### src/rtl/q_8_34a_ctrl.sv
// Ones-counter controller: sequences load/incr/shift strobes for the R1/R2/E datapath.
// Optional shift watchdog enabled by defining Q_8_34A_CTRL_WATCHDOG_EN.
package q_8_34a_pkg;
    localparam int data_size = 8;
endpackage

module q_8_34a_ctrl
    import q_8_34a_pkg::*;
(
    input  logic clk,
    input  logic rst,
    input  logic start,
    input  logic abort,
    input  logic zero,
    input  logic E,
    output logic load_regs,
    output logic incr_r2,
    output logic shift,
    output logic ready,
    output logic done,
    output logic err
);
    typedef enum logic [1:0] {
        S_IDLE = 2'd0,
        S_1    = 2'd1,
        S_2    = 2'd2,
        S_3    = 2'd3
    } state_t;

    state_t r_state;
    state_t w_state_next;
    logic   r_done;
    logic   w_done_next;
    logic   w_busy_abort;
    logic   w_wd_trip;

    assign w_busy_abort = abort && (r_state != S_IDLE);

`ifdef Q_8_34A_CTRL_WATCHDOG_EN
    localparam int CNT_W = $clog2(data_size + 1);

    logic [CNT_W-1:0] r_shift_cnt;
    logic             r_err;

    // A full word of shifts without R1 reaching zero means the datapath is stuck.
    assign w_wd_trip = (r_state == S_2) && !abort && !zero
                       && (r_shift_cnt == CNT_W'(data_size));

    always_ff @(posedge clk or posedge rst) begin
        if (rst) begin
            r_shift_cnt <= '0;
            r_err       <= 1'b0;
        end else begin
            if (load_regs)
                r_shift_cnt <= '0;
            else if (shift)
                r_shift_cnt <= r_shift_cnt + 1'b1;

            if (load_regs)
                r_err <= 1'b0;
            else if (w_wd_trip)
                r_err <= 1'b1;
        end
    end

    assign err = r_err;
`else
    assign w_wd_trip = 1'b0;
    assign err       = 1'b0;
`endif

    always_ff @(posedge clk or posedge rst) begin
        if (rst) begin
            r_state <= S_IDLE;
            r_done  <= 1'b0;
        end else begin
            r_state <= w_state_next;
            r_done  <= w_done_next;
        end
    end

    always_comb begin
        w_state_next = r_state;
        w_done_next  = 1'b0;
        case (r_state)
            S_IDLE: begin
                if (start)
                    w_state_next = S_1;
            end
            S_1: begin
                w_state_next = S_2;
            end
            S_2: begin
                if (zero) begin
                    w_state_next = S_IDLE;
                    w_done_next  = 1'b1;
                end else if (w_wd_trip) begin
                    w_state_next = S_IDLE;
                end else begin
                    w_state_next = S_3;
                end
            end
            S_3: begin
                w_state_next = E ? S_1 : S_2;
            end
            default: begin
                w_state_next = S_IDLE;
            end
        endcase
        // Abort wins over every busy-state transition and suppresses completion.
        if (w_busy_abort) begin
            w_state_next = S_IDLE;
            w_done_next  = 1'b0;
        end
    end

    always_comb begin
        load_regs = 1'b0;
        incr_r2   = 1'b0;
        shift     = 1'b0;
        ready     = 1'b0;
        case (r_state)
            S_IDLE: begin
                ready     = 1'b1;
                load_regs = start;
            end
            S_1: begin
                incr_r2 = !abort;
            end
            S_2: begin
                shift = !abort && !zero && !w_wd_trip;
            end
            default: begin
            end
        endcase
    end

    assign done = r_done;
endmodule

### config.mk
export PLATFORM = ihp-sg13g2
export DESIGN_NAME = q_8_34a_ctrl
export DESIGN_NICKNAME = d
export VERILOG_FILES = /design/src/rtl/q_8_34a_ctrl.sv
export SDC_FILE = /design/constraint.sdc
export NUM_CORES = 1
export LEC_CHECK = 0
export BUFFER_PORTS_ARGS = -buffer_cell sg13g2_buf_4
export CELL_PAD_IN_SITES_DETAIL_PLACEMENT = 1
export CELL_PAD_IN_SITES_GLOBAL_PLACEMENT = 1
export CORE_AREA = 17 17 80 83
export DETAILED_ROUTE_END_ITERATION = 6
export DIE_AREA = 0 0 97 100
export GPL_ROUTABILITY_DRIVEN = 0
export PLACE_DENSITY = 0.39
export SLEW_MARGIN = 20
export SYNTH_ARGS = -nofsm -noshare
export SYNTH_HDL_FRONTEND = slang
export SYNTH_SLANG_ARGS = --single-unit
### constraint.sdc
create_clock -name clk -period 0.8 [get_ports clk]
set_input_delay 0.08 -clock clk [delete_from_list [all_inputs] [get_ports clk]]
set_output_delay 0.08 -clock clk [all_outputs]
set_load 0.02 [all_outputs]
# After elaboration in Yosys (flattened, before gate mapping)
# Cells that the tools add are included.
# op_classes
eq_ne,4
n_mux,12
reduce_logical,6
# ops
op,count
2-to-1 mux 2 bit,4
case mux 2 bit (4 select lines),1
2-to-1 mux 1 bit,7
"equality test 2 bit, second input constant",2
"inequality test 3 bit, second input constant",1
"equality test 2 x 1 -> 1 bit, second input constant",1
logical AND 1 bit,2
zero test 1 bit,2
zero test 2 bit,1
nonzero test 2 bit,1
# totals
regBits,3
inputBits,6

# Depth between registers and ports, before layout
# Gate-level depths: netlist of the first run.
# logic_depth
ltp_word,3
depth_mapped,3
depth_no_buf,3

# Least setup slack after synthesis of the first run
# No wires, ideal clock.
# synth_path
path_type,reg-to-reg
from,reg r_state[0]
to,reg r_state[0]
setup_time_ps,117
synth_period_minus_slack_ps,790
path_slack_ps,10
arrival_ps,673
path_stages_with_launch,4
path_cell_list,dfrbpq_1 nor2_1 and2_1 or3_1
# synth_via
elab_chain_cells,3
elab_cells_between_ends,9
cone_classes,eq/ne: 4; mux: 2; reduce/logical: 3
# synth_rtl
element,line_no,source
from (decl),30,state_t r_state;
from (signal assigned),77,r_state <= w_state_next;
"equality test 2 bit, or another cell as far along",85,case (r_state)
case mux 2 bit (4 select lines) / logical AND 1 bit (equally long branches),"85, 37",
2-to-1 mux 2 bit / inequality test 3 bit (equally long branches),n/a,
# Several ways; a longest one is shown, not always the timed one.
# A chain may end at the register's enable or synchronous reset.

# Worst setup path after layout of the first run
# layout_path
from,reg r_state[0]
to,out load_regs
# layout_via
elab_chain_cells,2
# layout_rtl
element,line_no,source
zero test 2 bit,122,case (r_state)
2-to-1 mux 1 bit,122,
to (decl),16,"output logic load_regs,"
# No other way between the ends.

==> impl_metrics.csv, run 1 <==
group,metric,value,unit
run_status,status,"finished, final reports clean",
routing,drtPass1Iterations,3,
clocking,path_clk_slew,0.03,ns
floorplan,die_y,100,µm
floorplan,die_area,9700,µm²
floorplan,core,3770,µm²
worst_setup_path,crit_path_max_fanout,6,
logic_synthesis,syn_area_per_cell,15.1,µm²
layout,multiInputGateArea,129,µm²
logic_synthesis,yosys.area.top_type,"dfrbpq_1",
routing,drtAntennaViolNets,0,
logic_synthesis,yosysWarningCount,1,
layout,drive_gt1_share,57.6,%
clocking,cts_tree,"built",
logic_synthesis,synth_seq_cells,3,
clocking,cts_made_buffers,3,
timing,period_share,91.0,%
placement,place_hpwl,641,µm
floorplan,taps,0,
timing,hold_viol_final,0,
floorplan,die_x,97,µm
timing,drv_fanout,0,
logic_synthesis,synth_flop_cell,"dfrbpq_1",
layout,nFillCells,302,
clocking,clkLatencyLatePin,0.14,ns
timing,fin_crit,0.728,ns
floorplan,io_pins,12,
clocking,htreeDepth,1,
timing,fin_ws,0.0717,ns
layout,antenna_cells,0,
layout,syn_to_final_growth,61.4,%
timing,tightestPinTransition,0.0939,ns
timing,final_max_slew_viol_count,0,
placement,dp_worst_setup_slack,0.143,ns
worst_setup_path,worst-r2r-cell-count,3,
logic_synthesis,syn-instance-count,20,
clocking,cts.sinks,3,
clocking,clockBufferDepth,2,
pwr,p_per_area,972,nW/µm²
flow_run,cap_viol_max_count,0,
clocking,cts_setup_buffers,0,
layout,regArea,151,µm²
routing,drc,0,
timing,setup_viol,0,
floorplan,fp-row-count,16,
worst_setup_path,crit_arrival,0.65,ns
logic_synthesis,synth.distinct_cells,12,
logic_synthesis,ys_top_cells_by_area,"dfrbpq_1 (49%), nor3_1 (12%), inv_1 (7.2%)",
timing,slew-limit-headroom,96.3,%
pwr,power_leakage,203,nW
clocking,cts-root-buf,"buf_2",
floorplan,initial_core_util,7.98,%
placement,port_buffers,10,
grt,grt_pass1_vias,211,
grt,antenna_found_initial,0,
timing,fin_setup_tns,0,ns
logic_synthesis,syn_nets,26,
routing,num_vias,163,
worst_setup_path,required,0.72,ns
grt,grt_max_degree,7,
worst_setup_path,critPathKind,"reg2out",
layout,final_nets,40,
logic_synthesis,yosysTopAreaCellShare,48.8,%
worst_setup_path,cp-end-kind,"output pin",
logic_synthesis,synth_commonest_cells,"inv_1 (4), nor3_1 (4), dfrbpq_1 (3)",
timing,rsz0062_at_grt,"no",
hold_path,hold_class,"in2reg",
worst_setup_path,startpoint_type,"flop",
timing,fmax,1.37,GHz
hold_path,hold_depth,2,
grt,grt_pass1_wl,1200,µm
routing,routedWlPerCell,24.5,µm
pwr,power.total,0.473,mW
logic_synthesis,synth-seq-area-share,48.8,%
timing,fin_skew,0.00248,ns
grt,gr-total-overflow,0,
routing,avgViaCountPerCell,4.94,
routing,wl,810,µm
logic_synthesis,syn_area,301,µm²
pwr,vdd_ir_drop_max,2.43,mV
grt,grt_util_all_layers,1.38,%
routing,drt_iter0_markers,8,
==> layout by cell type, fill, tap and decap left out, drive strengths merged <==
cell | netlist | layout
a21oi | 1 | 1
and2 | 1 | 1
and3 | 1 | 1
buf | 1 | 13
dfrbpq | 3 | 3
inv | 4 | 5
nand2b | 1 | 1
nor2 | 1 | 1
nor3 | 5 | 5
or3 | 1 | 1
tielo | 1 | 1
==> per-stage QoR <==
step	hold WS, ns	cells	area [µm²]	util (%)
after floorplan	0.139	20	301	-
after global placement	0.225	29	439	11.6
after detailed placement	0.232	29	439	11.6
after CTS	0.0746	33	474	12.5
after global routing	0.0662	33	486	12.9
final	0.0851	33	486	12.9
==> cell families (layout without fill, tap and decap cells) <==
family,count (synthesis),in the layout,synth area share [%]
AO/OA/AOI/OAI,1,1,3.01
buffers and inverters,5,18,9.64
other,1,1,2.41
flip-flops,3,3,48.8
AND/OR/NAND/NOR,10,10,36.1
==> worst max-delay path, cell delays in order, from the launching register on <==
cell	delay [ns]
dfrbpq_2	0.22
nor2_2	0.08
and2_1	0.11
buf_4	0.11
==> metal layers <==
layer	global-route usage, %	wire, µm	vias up	share of wire (%)
Metal1	-	-	89	-
Metal2	2.34	331	74	41
Metal3	3.04	479	0	59
Metal4	0	0	0	0
Metal5	0	0	-	0
==> path summary, 6_finish.rpt <==
path / from / to / slack [ns]
max: r_state[0] / load_regs / 0.07
min: abort / r_state[1] / 0.09
max reg2reg: r_state[0] / r_state[0] / 0.18
min reg2reg: r_state[0] / done / 0.32
max in group asynchronous: rst / done / 0.58
min in group asynchronous: rst / r_state[0] / 0.20
==> area by class of cell <==
cell class | instances | area share, %
clock inverters | 1 | 1.12
flip-flops and latches | 3 | 31.0
repair buffers | 10 | 29.9
tie cells | 1 | 1.49
clock buffers | 3 | 5.60
inverters | 4 | 4.48
multi-input cells | 11 | 26.5
==> sequential cells by signal, indices dropped and copies added, names as in the netlist <==
signal	cells
done	1
r_state	2
==> what timing repair did <==
item / CTS / global route
cloned: 0 / 0
hold buffers: 0 / 0
resized for setup: 1 / 3
setup endpoints to repair: 2 / 3
==> power breakdown <==
group          switching (mW)  total (mW)  internal, mW
sequential             0.0172       0.246         0.229
combinational          0.0472       0.101        0.0541
clock                  0.0488       0.126        0.0768
Power figures use the tool's default switching activity.
==> inputs of run 2 (changes only) <==
PLACE_DENSITY = default   (was 0.39)
PLACE_DENSITY_LB_ADDON = 0.1   (was default)
==> impl_metrics.csv, run 2 (synthesis gave the netlist of run 1 again) <==
group,metric,value,unit
run_status,status,"finished, final reports clean",
routing,drtPass1Iterations,2,
layout,antenna_cells,0,
timing,drv_fanout,0,
timing,fin_crit,0.730,ns
timing,slew-limit-headroom,95.6,%
timing,setup_viol,0,
timing,tightestPinTransition,0.109,ns
hold_path,hold_class,"in2reg",
worst_setup_path,crit_path_max_fanout,5,
grt,antenna_found_initial,0,
layout,final_nets,40,
timing,hold_viol_final,0,
routing,avgViaCountPerCell,4.33,
floorplan,initial_core_util,7.98,%
grt,grt_max_degree,7,
placement,port_buffers,10,
routing,drc,0,
timing,final_max_slew_viol_count,0,
layout,final_common_cell,"buf_4",
clocking,htreeDepth,1,
routing,routedWlPerCell,24.4,µm
grt,grt_pass1_vias,174,
worst_setup_path,required,0.72,ns
clocking,clockBufferDepth,2,
layout,regMostFlops,"r_state",
floorplan,taps,0,
worst_setup_path,startpoint_type,"flop",
layout,largest_register_ffs,2,
clocking,clkLatencyLatePin,0.14,ns
placement,place_hpwl,692,µm
worst_setup_path,r2r-start,"r_state[0]",
worst_setup_path,cp-end-kind,"output pin",
floorplan,die_area,9700,µm²
flow_run,cap_viol_max_count,0,
pwr,vdd_ir_drop_max,2.68,mV
floorplan,io_pins,12,
grt,grt_util_all_layers,1.49,%
timing,hold_slack,0.0869,ns
clocking,cts_made_buffers,3,
routing,num_vias,143,
layout,final_cell_mix,"buf_4 (10), inv_1 (5), nor3_1 (3), buf_2 (3)",
pwr,p_per_area,971,nW/µm²
floorplan,fp-row-count,16,
floorplan,die_x,97,µm
layout,syn_to_final_growth,61.4,%
timing,period_share,91.2,%
routing,wl,806,µm
layout,utilization,12.9,%
routing,drt_iter0_markers,16,
clocking,path_clk_slew,0.03,ns
floorplan,core,3770,µm²
clocking,cts.sinks,3,
grt,gr-total-overflow,0,
worst_setup_path,critPathKind,"reg2out",
grt,grt_pass1_wl,1250,µm
clocking,cts-root-buf,"buf_2",
hold_path,holdCritStartpoint,"abort",
floorplan,die_y,100,µm
layout,drive_gt1_share,57.6,%
clocking,cts_setup_buffers,0,
pwr,power_leakage,204,nW
timing,fmax,1.37,GHz
worst_setup_path,startpoint,"r_state[1]",
clocking,cts_hold_buf,0,
routing,drtAntennaViolNets,0,
timing,fin_skew,0.00123,ns
worst_setup_path,crit_arrival,0.65,ns
clocking,cts_tree,"built",
==> run 2: cell counts in the layout (fill, tap and decap cells not counted) <==
Identical to the previous run, type by type.
==> run 2: path summary, 6_finish.rpt <==
path / endpoint / slack (ns) / cells past startpoint
max: shift / 0.07 / 3
min: r_state[1] / 0.09 / 2
max reg2reg: r_state[0] / 0.17 / 3
min reg2reg: done / 0.31 / 1
max in group asynchronous: r_state[0] / 0.59 / 2
min in group asynchronous: r_state[1] / 0.18 / 2
==> run 2: report_power, final <==
group | internal [mW] | switching [mW]
logic | 0.0541 | 0.0468
registers | 0.229 | 0.0160
clock network | 0.0768 | 0.0494
==> run 2: through the flow <==
stage	cell area (µm²)	total power, mW	cells	TNS [ns]	setup WS, ns
after floorplan	301	0.284	20	0	0.0102
after global placement	439	0.341	29	0	0.124
after detailed placement	439	0.341	29	0	0.132
after CTS	477	0.475	33	0	0.0192
after global routing	486	0.505	33	-0.000528	-0.000528
final	486	0.472	33	0	0.0704
==> run 2: worst max-delay path, cell delays in order, from the launching register on <==
cell	delay [ns]
dfrbpq_2	0.22
nand2b_2	0.08
nor3_2	0.09
buf_4	0.13
==> run 2: layer usage <==
layer / vias to the layer above / wire length [µm] / GRT usage, %
Metal5: - / 0 / 0
Metal4: 0 / 0 / 0
Metal3: 0 / 354 / 2.28
Metal2: 54 / 451 / 3.94
Metal1: 89 / - / -
==> run 2: final cells by class <==
| cell class | count | area, µm² |
|---|---|---|
| tie | 1 | 7.26 |
| clock inverter | 1 | 5.44 |
| fill | 298 | 3290 |
| inverter | 4 | 21.8 |
| timing repair buffer | 10 | 145 |
| clock buffer | 3 | 27.2 |
| sequential | 3 | 151 |
| multi-input combinational | 11 | 129 |
==> run 2: what timing repair did <==
item                                    4_1_cts  5_1_grt
endpoints found under the setup margin        1        3
gates resized for setup                       2        2
gates cloned                                  0        0
==> inputs of run 3 (changes only) <==
==> constraint.sdc (replaced) <==
create_clock -name clk -period 0.8 [get_ports clk]
set_input_delay 0.04 -clock clk [delete_from_list [all_inputs] [get_ports clk]]
set_output_delay 0.04 -clock clk [all_outputs]
set_load 0.02 [all_outputs]
==> impl_metrics.csv, run 3 (synthesis gave the netlist of run 1 again) <==
group,metric,value,unit
worst_setup_path,worstSetupPathDepth,3,
clocking,clockBufferDepth,2,
layout,syn_to_final_growth,59.0,%
pwr,power.total,0.469,mW
layout,regMostFlops,"r_state",
worst_setup_path,crit_path_max_incr_delay,0.22,ns
grt,grt_util_all_layers,1.52,%
timing,fmax,1.42,GHz
clocking,cts.sinks,3,
layout,largest_register_ffs,2,
grt,grt_pass1_vias,190,
layout,final_nets,40,
placement,dp.cells,29,
placement,port_buffers,10,
clocking,cts_setup_buffers,0,
worst_setup_path,crit_arrival,0.66,ns
timing,slew-limit-headroom,96.0,%
timing,rsz0062_at_grt,"no",
clocking,htreeDepth,1,
routing,drc,0,
routing,routedWlPerCell,25.5,µm
clocking,cts_tree,"built",
worst_setup_path,cp-end-kind,"output pin",
timing,setup_viol,0,
flow_run,cap_viol_max_count,0,
worst_setup_path,startpoint_type,"flop",
floorplan,fp-row-count,16,
timing,fin_setup_tns,0,ns
layout,layout.cells.non_filler,33,
floorplan,taps,0,
clocking,cts_made_buffers,3,
routing,drtPass1Iterations,3,
layout,drive_gt1_share,54.5,%
pwr,power_leakage,204,nW
layout,antenna_cells,0,
run_status,status,"finished, final reports clean",
timing,hold_slack,0.0472,ns
timing,hold_viol_final,0,
placement,place_hpwl,730,µm
clocking,path_clk_slew,0.03,ns
worst_setup_path,worst-r2r-cell-count,3,
clocking,clkLatencyLatePin,0.13,ns
placement,place_area,439,µm²
timing,fin_crit,0.702,ns
pwr,vdd_ir_drop_max,1.77,mV
routing,avgViaCountPerCell,4.67,
worst_setup_path,cp_num_buf_inv,2,
layout,final_common_cell,"buf_4",
timing,drv_fanout,0,
timing,period_share,87.8,%
floorplan,die_y,100,µm
floorplan,core,3770,µm²
hold_path,hold_depth,2,
hold_path,hold_class,"in2reg",
floorplan,die_x,97,µm
grt,grt_max_degree,7,
worst_setup_path,crit_family,"flip-flops",
clocking,cts-root-buf,"buf_2",
floorplan,die_area,9700,µm²
worst_setup_path,crit_chain,"inv_1 > nor3_1 > buf_4",
routing,drtAntennaViolNets,0,
layout,final_cell_mix,"buf_4 (10), inv_1 (5), nor3_1 (4)",
worst_setup_path,critPathKind,"reg2out",
grt,antenna_found_initial,0,
timing,tightestPinTransition,0.0994,ns
worst_setup_path,required,0.76,ns
routing,wl,842,µm
floorplan,io_pins,12,
worst_setup_path,crit_path_max_fanout,6,
routing,num_vias,154,
layout,fin_area,479,µm²
worst_setup_path,slowest_stage,"dfrbpq_2",
timing,final_max_slew_viol_count,0,
grt,grt_pass1_wl,1340,µm
pwr,p_per_area,980,nW/µm²
grt,gr-total-overflow,0,
floorplan,initial_core_util,7.98,%
timing,fin_skew,0.000212,ns
routing,drt_iter0_markers,4,
[run 3: per-layer routing]
metal | up-vias | global-route usage [%] | routed length [µm]
Metal1 | 90 | - | -
Metal2 | 64 | 3.89 | 462
Metal3 | 0 | 2.39 | 380
Metal4 | 0 | 0 | 0
Metal5 | - | 0 | 0
[run 3: cell type report]
cell class              instances  area (µm²)
clock inverters                 1        5.44
flip-flops and latches          3         151
inverters                       4        21.8
clock buffers                   3        27.2
fillers                       302        3290
multi-input cells              11         122
repair buffers                 10         145
tie cells                       1        7.26
[run 3: timing repair]
item | CTS | global route
endpoints found under the setup margin | 0 | 2
hold buffers | 0 | 0
resized for setup | 0 | 3
[run 3: through the flow]
step | util, % | setup WS (ns)
2_1_floorplan | - | 0.0102
3_3_place_gp | 11.6 | 0.137
3_5_place_dp | 11.6 | 0.129
4_1_cts | 12.5 | 0.0248
5_1_grt | 12.7 | 0.0349
6_report | 12.7 | 0.0978
[run 3: worst paths after layout]
| kind | to | slack [ns] | from |
|---|---|---|---|
| worst max-delay path | incr_r2 | 0.1 | r_state[0] |
| worst min-delay path | r_state[1] | 0.05 | abort |
| worst max register to register | r_state[0] | 0.19 | r_state[0] |
| worst min register to register | done | 0.31 | r_state[0] |
| max in group asynchronous | r_state[1] | 0.63 | rst |
| min in group asynchronous | r_state[0] | 0.15 | rst |
[run 3: power breakdown]
part	switching (mW)	internal, mW
clock	0.0474	0.0768
combinational	0.0473	0.0530
sequential	0.0161	0.229
total	0.111	0.358
